File: config.mk
export PLATFORM = asap7
export DESIGN_NAME = pc_fetch_unit
export DESIGN_NICKNAME = d
export VERILOG_FILES = /design/src/rtl/pc_fetch_unit.sv
export SDC_FILE = /design/constraint.sdc
export NUM_CORES = 1
export LEC_CHECK = 0
export BUFFER_PORTS_ARGS = -buffer_cell BUFx2_ASAP7_75t_R
export CELL_PAD_IN_SITES_DETAIL_PLACEMENT = 0
export CELL_PAD_IN_SITES_GLOBAL_PLACEMENT = 1
export CORE_AREA = 1 1 19.9 10.7
export CORNER = TC
export CTS_BUF_LIST = BUFx4_ASAP7_75t_R
export DETAILED_ROUTE_END_ITERATION = 8
export DIE_AREA = 0 0 20.9 11.7
export PLACE_DENSITY = 0.86
export SLEW_MARGIN = 0
export SYNTH_ARGS = -nofsm -noshare
export SYNTH_HDL_FRONTEND = slang
export SYNTH_SLANG_ARGS = --single-unit
File: constraint.sdc
# times in ps, capacitances in fF
create_clock -name clk -period 550 [get_ports clk]
set_input_delay 82.5 -clock clk [delete_from_list [all_inputs] [get_ports clk]]
set_output_delay 82.5 -clock clk [all_outputs]
set_load 0.5 [all_outputs]
File: src/rtl/pc_fetch_unit.sv
// rtl/pc_fetch_unit.sv - program counter and single-outstanding instruction fetch sequencer
module pc_fetch_unit #(
    parameter int                 BITSIZE  = 32,
    parameter logic [BITSIZE-1:0] RESET_PC = '0
) (
    input  logic               clk,
    input  logic               rst,
    output logic               imem_req,
    output logic [BITSIZE-1:0] imem_addr,
    input  logic               imem_valid,
    input  logic [BITSIZE-1:0] imem_rdata,
    input  logic               branch_taken,
    input  logic [BITSIZE-1:0] branch_target,
    output logic               if_valid,
    input  logic               if_ready,
    output logic [BITSIZE-1:0] if_instr,
    output logic [BITSIZE-1:0] if_pc
);

    typedef enum logic [1:0] {
        S_REQ  = 2'd0,
        S_WAIT = 2'd1,
        S_HOLD = 2'd2
    } state_t;

    localparam logic [BITSIZE-1:0] PC_STEP = BITSIZE'(4);

    state_t             state_q, state_d;
    logic [BITSIZE-1:0] pc_q, pc_d;
    logic               kill_q, kill_d;
    logic [BITSIZE-1:0] if_instr_q, if_instr_d;
    logic [BITSIZE-1:0] if_pc_q, if_pc_d;
    logic               if_valid_q, if_valid_d;
    logic [BITSIZE-1:0] redirect_pc;

    assign redirect_pc = {branch_target[BITSIZE-1:2], 2'b00};

    // The request strobe is held low while reset is asserted even though state is REQ.
    assign imem_req  = (state_q == S_REQ) && !rst;
    assign imem_addr = pc_q;
    assign if_valid  = if_valid_q;
    assign if_instr  = if_instr_q;
    assign if_pc     = if_pc_q;

    always_comb begin
        state_d    = state_q;
        pc_d       = pc_q;
        kill_d     = kill_q;
        if_instr_d = if_instr_q;
        if_pc_d    = if_pc_q;
        if_valid_d = if_valid_q;

        unique case (state_q)
            S_REQ: begin
                state_d = S_WAIT;
                if (branch_taken) begin
                    pc_d   = redirect_pc;
                    kill_d = 1'b1;
                end
            end
            S_WAIT: begin
                if (imem_valid) begin
                    if (kill_q || branch_taken) begin
                        // Response belongs to a squashed path: drop it and refetch.
                        kill_d  = 1'b0;
                        state_d = S_REQ;
                        if (branch_taken) begin
                            pc_d = redirect_pc;
                        end
                    end else begin
                        if_instr_d = imem_rdata;
                        if_pc_d    = pc_q;
                        if_valid_d = 1'b1;
                        pc_d       = pc_q + PC_STEP;
                        state_d    = S_HOLD;
                    end
                end else if (branch_taken) begin
                    pc_d   = redirect_pc;
                    kill_d = 1'b1;
                end
            end
            S_HOLD: begin
                if (if_ready || branch_taken) begin
                    if_valid_d = 1'b0;
                    state_d    = S_REQ;
                    if (branch_taken) begin
                        pc_d = redirect_pc;
                    end
                end
            end
            default: begin
                state_d = S_REQ;
            end
        endcase
    end

    always_ff @(posedge clk or posedge rst) begin
        if (rst) begin
            state_q    <= S_REQ;
            pc_q       <= RESET_PC;
            kill_q     <= 1'b0;
            if_instr_q <= '0;
            if_pc_q    <= '0;
            if_valid_q <= 1'b0;
        end else begin
            state_q    <= state_d;
            pc_q       <= pc_d;
            kill_q     <= kill_d;
            if_instr_q <= if_instr_d;
            if_pc_q    <= if_pc_d;
            if_valid_q <= if_valid_d;
        end
    end

endmodule

== Word level (Yosys, flattened, before mapping) ==
Cells that the tools add are included.

* Word-level logic and storage cells: 44
* Bits in registers: 100

* Bitwise gates (word level): 1
* Reduce and logical (&&, ||, !) cells: 13
* Add/subtract/negate cells: 1
* Eq/ne operators: 6
* Mux-type cells: 17

{| class="wikitable"
|+ Operators with widths
! cell !! number
|-
| two-way mux 32 bit || 4
|-
| case mux 32 bit (3 select lines) || 1
|-
| adder 32 x 3 -> 32 bit, second input constant || 1
|-
| two-way mux 1 bit || 6
|-
| two-way mux 2 bit || 3
|-
| inequality test 2 bit, second input constant || 3
|-
| case mux 2 bit (3 select lines) || 1
|-
| AND reduction 2 bit || 3
|-
| case mux 1 bit (2 select lines) || 2
|-
| AND reduction 4 bit || 1
|-
| nonzero test 2 bit || 2
|-
| inequality test 3 bit, second input constant || 1
|-
| AND reduction 3 bit || 1
|-
| nonzero test 3 bit || 1
|-
| == test 2 x 1 -> 1 bit, second input constant || 1
|-
| == test 2 bit, second input constant || 1
|-
| zero test 2 bit || 1
|-
| logical OR 1 bit || 2
|-
| logical AND 1 bit || 1
|-
| zero test 1 bit || 1
|-
| NOT 1 bit || 1
|}

== Longest topological paths before layout ==
Gate-level depths: netlist of run 1.

* Depth in word-level cells: 4
* Gate-level depth with buffers: 8
* Depth with buffers taken out: 5

== Worst setup path after synthesis of run 1 ==
No wires, ideal clock.

* Path type: input -> output
* Start point: in rst
* End point: out imem_req
* Cell stages on the path: 2
* Slack: 24.9 ps
* Required time: 467.5 ps
* Data arrival time: 442.6 ps
* Cell sequence: INVx1 -> AND3x1

* Word-level cells in the longest chain between the ends: 2

{| class="wikitable"
|+ RTL lines
! item !! RTL line !! text
|-
| start: declaration || 7 || <nowiki>input logic rst,</nowiki>
|-
| zero test 1 bit (no source line) || - ||
|-
| logical AND 1 bit || 39 || <nowiki>assign imem_req = (state_q == S_REQ) && !rst;</nowiki>
|-
| end: declaration || 8 || <nowiki>output logic imem_req,</nowiki>
|}

Every way passes these cells.

== Final worst setup path of run 1 ==
* Start point: reg pc_q[3], in the netlist imem_addr[3]
* End point: reg pc_q[30], in the netlist imem_addr[30]

* Word-level cells in the longest chain between the ends: 4

{| class="wikitable"
|+ RTL lines
! item !! RTL line !! text
|-
| start: declaration || 29 || <nowiki>logic [BITSIZE-1:0] pc_q, pc_d;</nowiki>
|-
| start signal: assignment || 107 || <nowiki>pc_q <= pc_d;</nowiki>
|-
| adder 32 x 3 -> 32 bit || 74 || <nowiki>pc_d = pc_q + PC_STEP;</nowiki>
|-
| two-way mux 32 bit || 63 || <nowiki>if (kill_q || branch_taken) begin</nowiki>
|-
| two-way mux 32 bit || 62 || <nowiki>if (imem_valid) begin</nowiki>
|-
| case mux 32 bit (3 select lines) || 53 || <nowiki>unique case (state_q)</nowiki>
|}

Every way passes these cells.
A chain may end at the register's enable or synchronous reset.

==> reports/metrics.yaml, run 1 <==
clock_network:
  clock_sinks: 100
  cts_setup_buffers: 0
  cts_root_buf: "BUFx4"
  hold_buffers: 0
  numCtsBuffers: 9
  htreeDepth: 3
  clkLatencyLatePin_ps: 69
  cts_buffer_depth: 2
  cts_tree: "done"
  cts-resized-gates: 0
  clk_pin_slew_ps: 32
critical_path:
  critPathRequiredTime_ps: 597
  crit_type: "reg -> reg"
  worstPathArrival_ps: 435
  cp_slowest_cell: "DFFASRHQNx1"
  start_kind: "flip-flop"
  cp_max_fo: 13
  cp.buffers_inverters: 0
  slowest_delay_ps: 93
  critical_path.endpoint_type: "flip-flop"
  path_common_cell: "OR5x1"
  crit_family: "simple AND/OR/NAND/NOR gates"
  r2r_slack_ps: 162
  worstPathCellList: "OR5x1, OR3x1, OR5x1, OR2x2, AOI221x1"
placement:
  hpwl_mm: 1.362
  port_buffers: 164
  placed_area_um2: 91.74
  dp_cells: 847
  gp_congestion: 0.5484
timing:
  tightest_slew_ps: 201.4
  fin_setup_tns_ps: 0
  period_share: 0.7059
  relSlewSlack: 0.3706
  finalSetupViolCount: 0
  fin_worst_skew_ps: 6.771
  final_max_slew_viol_count: 0
  fmax_mhz: 2576
  post-route-min-period_ps: 388.3
  finalHoldViolations: 0
  rsz0062_at_grt: "no"
floorplanning:
  die_h_um: 11.70
  die_width_um: 20.90
  rows: 35
  ios: 167
  initial_core_util: 0.4243
  die-area_um2: 244.5
  core_area_um2: 178.1
route:
  drtAntennaViolNets: 0
  vias_per_cell: 7.007
  vias: 6047
  drcViolationCount: 0
  wl_per_cell_um: 2.154
  drt_iter0_markers: 111
  drt_wl_total_mm: 1.859
  dr.pass1.iters: 4
global_routing:
  grt_max_degree: 69
  gr-total-overflow: 0
  grt_first_pass_wirelength_mm: 2.885
  first_global_vias: 5600
  grt_use_total: 0.09240
yosys:
  post_synth.cell_area_avg_um2: 0.1389
  yosysSeqAreaShare: 0.5016
  synth_top_area_frac: 0.5016
  syn_area_um2: 75.57
  synth_cell_types: 34
  synthCells: 544
  yosys_warnings: 1
  ys_top_cells_by_area: "DFFASRHQNx1 50%, OA21x2 10%, INVx1 6.5%"
  synth_seq_cells: 100
  synth_area_leader_cell: "DFFASRHQNx1"
power:
  power_density_mw_per_mm2: 7763
  max-vdd-ir-drop_mv: 1.593
  p_leak_nw: 63.36
cells_and_area:
  multi_input_area_um2: 29.79
  final_cells: 863
  nets: 857
  diodes: 0
  drive_above_1_share: 0.4035
  fillers: 978
  finish.instance_area_um2: 93.98
  syn_to_final_growth_pct: 24.37
  regArea_um2: 37.91
status:
  status: "complete, no violations"
min_path:
  hp-class: "in -> reg"
run:
  drv_cap: 0
[per-layer routing]
| layer | vias to the layer above | wire length [µm] | track usage |
|---|---|---|---|
| M1 | 2171 | - | - |
| M6 | 0 | 0 | 0 |
| M7 | - | 0 | 0 |
| M2 | 3272 | 758 | 0.2317 |
| M5 | 0 | 70 | 0.02109 |
| M4 | 100 | 284 | 0.04796 |
| M3 | 504 | 747 | 0.1576 |
[flip-flops by register name (all words and copies together), names as in the netlist]
register,flops
if_valid,1
if_instr,32
kill_q,1
if_pc,32
imem_addr,32
state_q,2
[through the flow]
step           worst slack (ps)  total power [mW]  hold WS, ps  utilization
4_1_cts                   160.8            0.7350        31.60       0.5277
5_1_grt                   148.0            0.7611        29.13       0.5277
3_3_place_gp              130.4            0.6141        57.77       0.5151
6_report                  161.7            0.7296        31.81       0.5277
2_1_floorplan             24.89            0.5074        56.04            -
3_5_place_dp              129.5            0.6181        58.26       0.5151
[path summary, 6_finish.rpt]
path / from / end / cells past startpoint
setup / recovery: imem_addr[3] / imem_addr[30] / 5
hold / removal: branch_target[12] / imem_addr[12] / 3
setup reg to reg: imem_addr[3] / imem_addr[30] / 5
hold reg to reg: if_pc[25] / if_pc[25] / 1
max in group asynchronous: rst / imem_addr[29] / 3
min in group asynchronous: rst / if_instr[16] / 2
[cell usage after synthesis, drive strengths merged]
cell type and instances:
AND2 11, AND3 2, AND4 2, AND5 2, AO21 24, AO22 5, AO221 4, AO222 1
AO32 17, AOI21 11, AOI211 1, AOI22 1, AOI221 1, BUF 36, DFFASRHQN 100, INV 113
NAND2 36, NAND3 1, NOR2 10, NOR3 1, OA21 77, OA211 5, OAI21 5, OAI22 5
OR2 36, OR3 16, OR4 10, OR5 9, TIEHI 1, XNOR2 1
[cell type report]
type                       count  share of cell area
clock buffer                   9            0.009774
clock inverter                 7             0.01412
inverter                     113             0.05290
multi-input combinational    294              0.3169
sequential                   100              0.4034
tap                           70             0.02172
tie                          100             0.04654
timing repair buffer         170              0.1347
[report_power, final]
group | switching (mW) | internal, mW | total (mW) | leakage [nW]
Sequential | 0.0399 | 0.301 | 0.341 | 17.8
Combinational | 0.117 | 0.152 | 0.269 | 43.7
Clock | 0.0823 | 0.0377 | 0.120 | 1.92
Total | 0.239 | 0.491 | 0.730 | 63.4
[cells in the final DEF, fill, tap and decap left out, types with 2 or more instances in the layout]
cell type       n
OR5x1           9
AO21x1         24
OA21x2         77
OA211x2         5
OR2x2          36
NOR2x1         10
OR3x1          16
OR4x1           9
CKINVDCx5p33    2
OAI21x1         5
AND5x1          2
AO22x1          5
BUFx4           9
AO221x1         3
OAI22x1         5
INVx1         112
DFFASRHQNx1   100
INVx3           2
AND4x1          2
AND3x1          2
TIEHIx1       100
BUFx2         164
BUFx3           4
AOI21x1        11
NAND2x1        36
AO32x1         17
AND2x2         11
[cell families after synthesis]
kind of cell	count (synthesis)	share of synthesized area
AOI/OAI and AO/OA	157	0.2259
xor gates and xnor gates	1	0.002122
buffers and inverters	149	0.1036
DFF	100	0.5016
other	1	0.0005788
and+or+nand+nor	136	0.1661
[tightest hold or removal path, stage by stage]
cell	delay, ps
BUFx2	16
AOI22x1	10
OAI22x1	9
No activity file was read; power rests on OpenSTA's default activity.
==> inputs of run 2 (changes only) <==
- clock period: 550 -> 360 ps (I/O delays scaled with it)
==> run 2 against run 1 <==
- clock-buffer cell count rose by 1
- non-clock buffer count rose by 26
- critical path depth rose by 1
- core utilization rose by 0.83 points
==> reports/metrics.yaml, run 2 (synthesized netlist as in run 1, its figures left out) <==
cells_and_area:
  final_cells: 889  # was 863
  final_common_cell: "BUFx2"  # unchanged
  fillers: 974  # was 978
  drive_above_1_share: 0.4225  # was 0.4035
  multi_input_area_um2: 29.79  # unchanged
  diodes: 0  # unchanged
  regArea_um2: 37.91  # unchanged
  nets: 883  # was 857
  syn_to_final_growth_pct: 26.32  # was 24.37%
  final_cell_mix: "165 x BUFx2, 112 x INVx1, 100 x DFFASRHQNx1, 100 x TIEHIx1, 77 x OA21x2"  # was 164 x BUFx2, 112 x INVx1, 100 x DFFASRHQNx1, 100 x TIEHIx1, 77 x OA21x2
route:
  wl_per_cell_um: 2.127  # was 2.154 µm
  drtAntennaViolNets: 0  # unchanged
  drt_iter0_markers: 193  # was 111
  dr.pass1.iters: 4  # unchanged
  drt_wl_total_mm: 1.891  # was 1.859 mm
  vias_per_cell: 6.906  # was 7.007
  vias: 6139  # was 6047
  drcViolationCount: 0  # unchanged
critical_path:
  crit_family: "simple AND/OR/NAND/NOR gates"  # unchanged
  cp_max_fo: 55  # was 13
  cp_slowest_cell: "DFFASRHQNx1"  # unchanged
  critical_path.endpoint_type: "flip-flop"  # unchanged
  start_kind: "flip-flop"  # unchanged
  worstPathArrival_ps: 386  # was 435 ps
  slowest_delay_ps: 88  # was 93 ps
  worstPathCellList: "INVx1, AND5x1, BUFx10, AND2x2, OA21x2, AO21x1"  # was OR5x1, OR3x1, OR5x1, OR2x2, AOI221x1
  crit_type: "reg -> reg"  # unchanged
  critPathRequiredTime_ps: 410  # was 597 ps
  cp.buffers_inverters: 2  # was 0
global_routing:
  grt_max_degree: 101  # was 69
  gr-total-overflow: 0  # unchanged
  grt_use_total: 0.09395  # was 0.09240
  grt_first_pass_wirelength_mm: 2.907  # was 2.885 mm
  first_global_vias: 5679  # was 5600
power:
  power_density_mw_per_mm2: 11620  # was 7763 mW/mm²
  max-vdd-ir-drop_mv: 2.780  # was 1.593 mV
  p_leak_nw: 66.80  # was 63.36 nW
clock_network:
  cts_setup_buffers: 0  # unchanged
  cts_root_buf: "BUFx4"  # unchanged
  htreeDepth: 3  # unchanged
  clkLatencyLatePin_ps: 68  # was 69 ps
  clock_sinks: 100  # unchanged
  numCtsBuffers: 9  # unchanged
  cts_tree: "done"  # unchanged
  clk_pin_slew_ps: 29  # was 32 ps
  cts_buffer_depth: 2  # unchanged
timing:
  relSlewSlack: 0.2265  # was 0.3706
  post-route-min-period_ps: 335.6  # was 388.3 ps
  fin_setup_tns_ps: 0  # unchanged
  finalHoldViolations: 0  # unchanged
  fmax_mhz: 2980  # was 2576 MHz
  period_share: 0.9321  # was 0.7059
  finalSetupViolCount: 0  # unchanged
  tightest_slew_ps: 247.5  # was 201.4 ps
  fin_worst_skew_ps: 5.792  # was 6.771 ps
  rsz0062_at_grt: "no"  # unchanged
  final_max_slew_viol_count: 0  # unchanged
min_path:
  hp-class: "in -> reg"  # unchanged
floorplanning:
  ios: 167  # unchanged
  die-area_um2: 244.5  # unchanged
  die_h_um: 11.70  # unchanged
  initial_core_util: 0.4243  # unchanged
  rows: 35  # unchanged
  core_area_um2: 178.1  # unchanged
  die_width_um: 20.90  # unchanged
placement:
  port_buffers: 164  # unchanged
  hpwl_mm: 1.425  # was 1.362 mm
  gp_congestion: 0.5600  # was 0.5484
  dp_cells: 872  # was 847
run:
  drv_cap: 0  # unchanged
status:
  status: "complete, no violations"  # unchanged
run 2: changes by cell type in the layout (fill, tap and decap cells not counted), sizes merged:
cell,before,now
CKINVDC,3,0
INV,117,119
BUF,179,206
run 2: power breakdown:
part           total (mW)  switching [mW]  internal (mW)
combinational       0.434           0.192          0.242
sequential          0.510          0.0493          0.461
clock               0.165           0.110         0.0553
total                1.11           0.351          0.758
run 2: worst reg2reg max path: stages, from the launching register on:
cell         delay [ps]
DFFASRHQNx1          88
INVx1                31
AND5x1               58
BUFx10               39
AND2x2               67
OA21x2               21
AO21x1               16
run 2: cell type report:
cell class                 instances  share of cell area
sequential                       100              0.3971
clock buffer                      10             0.01069
multi-input combinational        294              0.3121
tap                               70             0.02138
clock inverter                     6            0.003971
timing repair buffer             196              0.1569
inverter                         113             0.05208
tie                              100             0.04582
run 2: worst paths after layout:
path                       depth (start not counted)               from  slack [ps]             to
min                                                3  branch_target[22]           9  imem_addr[22]
max reg2reg                                        6         state_q[0]          24   imem_addr[6]
min reg2reg                                        1          if_pc[29]          56      if_pc[29]
max                                                6         state_q[0]          24   imem_addr[6]
max in group asynchronous                          3                rst         256  imem_addr[13]
min in group asynchronous                          3                rst          19       if_valid
run 2: layer usage:
metal,share of wire,GRT usage,wire length (µm)
M5,0.047,0.02503,89
M3,0.40,0.1539,748
M4,0.15,0.05100,289
M7,0,0,0
M6,0,0,0
M2,0.40,0.2381,763
run 2: metrics by stage:
step           area (µm²)  power [mW]  hold WS (ps)  utilization  setup WS, ps
2_1_floorplan       79.91      0.7742         56.04            -         30.51
3_3_place_gp        93.98      0.9510         57.72       0.5277         42.14
3_5_place_dp        93.98      0.9568         57.88       0.5277         38.96
4_1_cts             95.38       1.117         1.956       0.5356         33.78
5_1_grt             95.46       1.157         4.622       0.5360         22.97
6_report            95.46       1.109         8.936       0.5360         24.44
run 2: repair_timing:
action	4_1_cts	5_1_grt
setup endpoints to repair	0	0
hold buffers	0	1
endpoints found under the hold margin	0	1
resized for setup	0	0
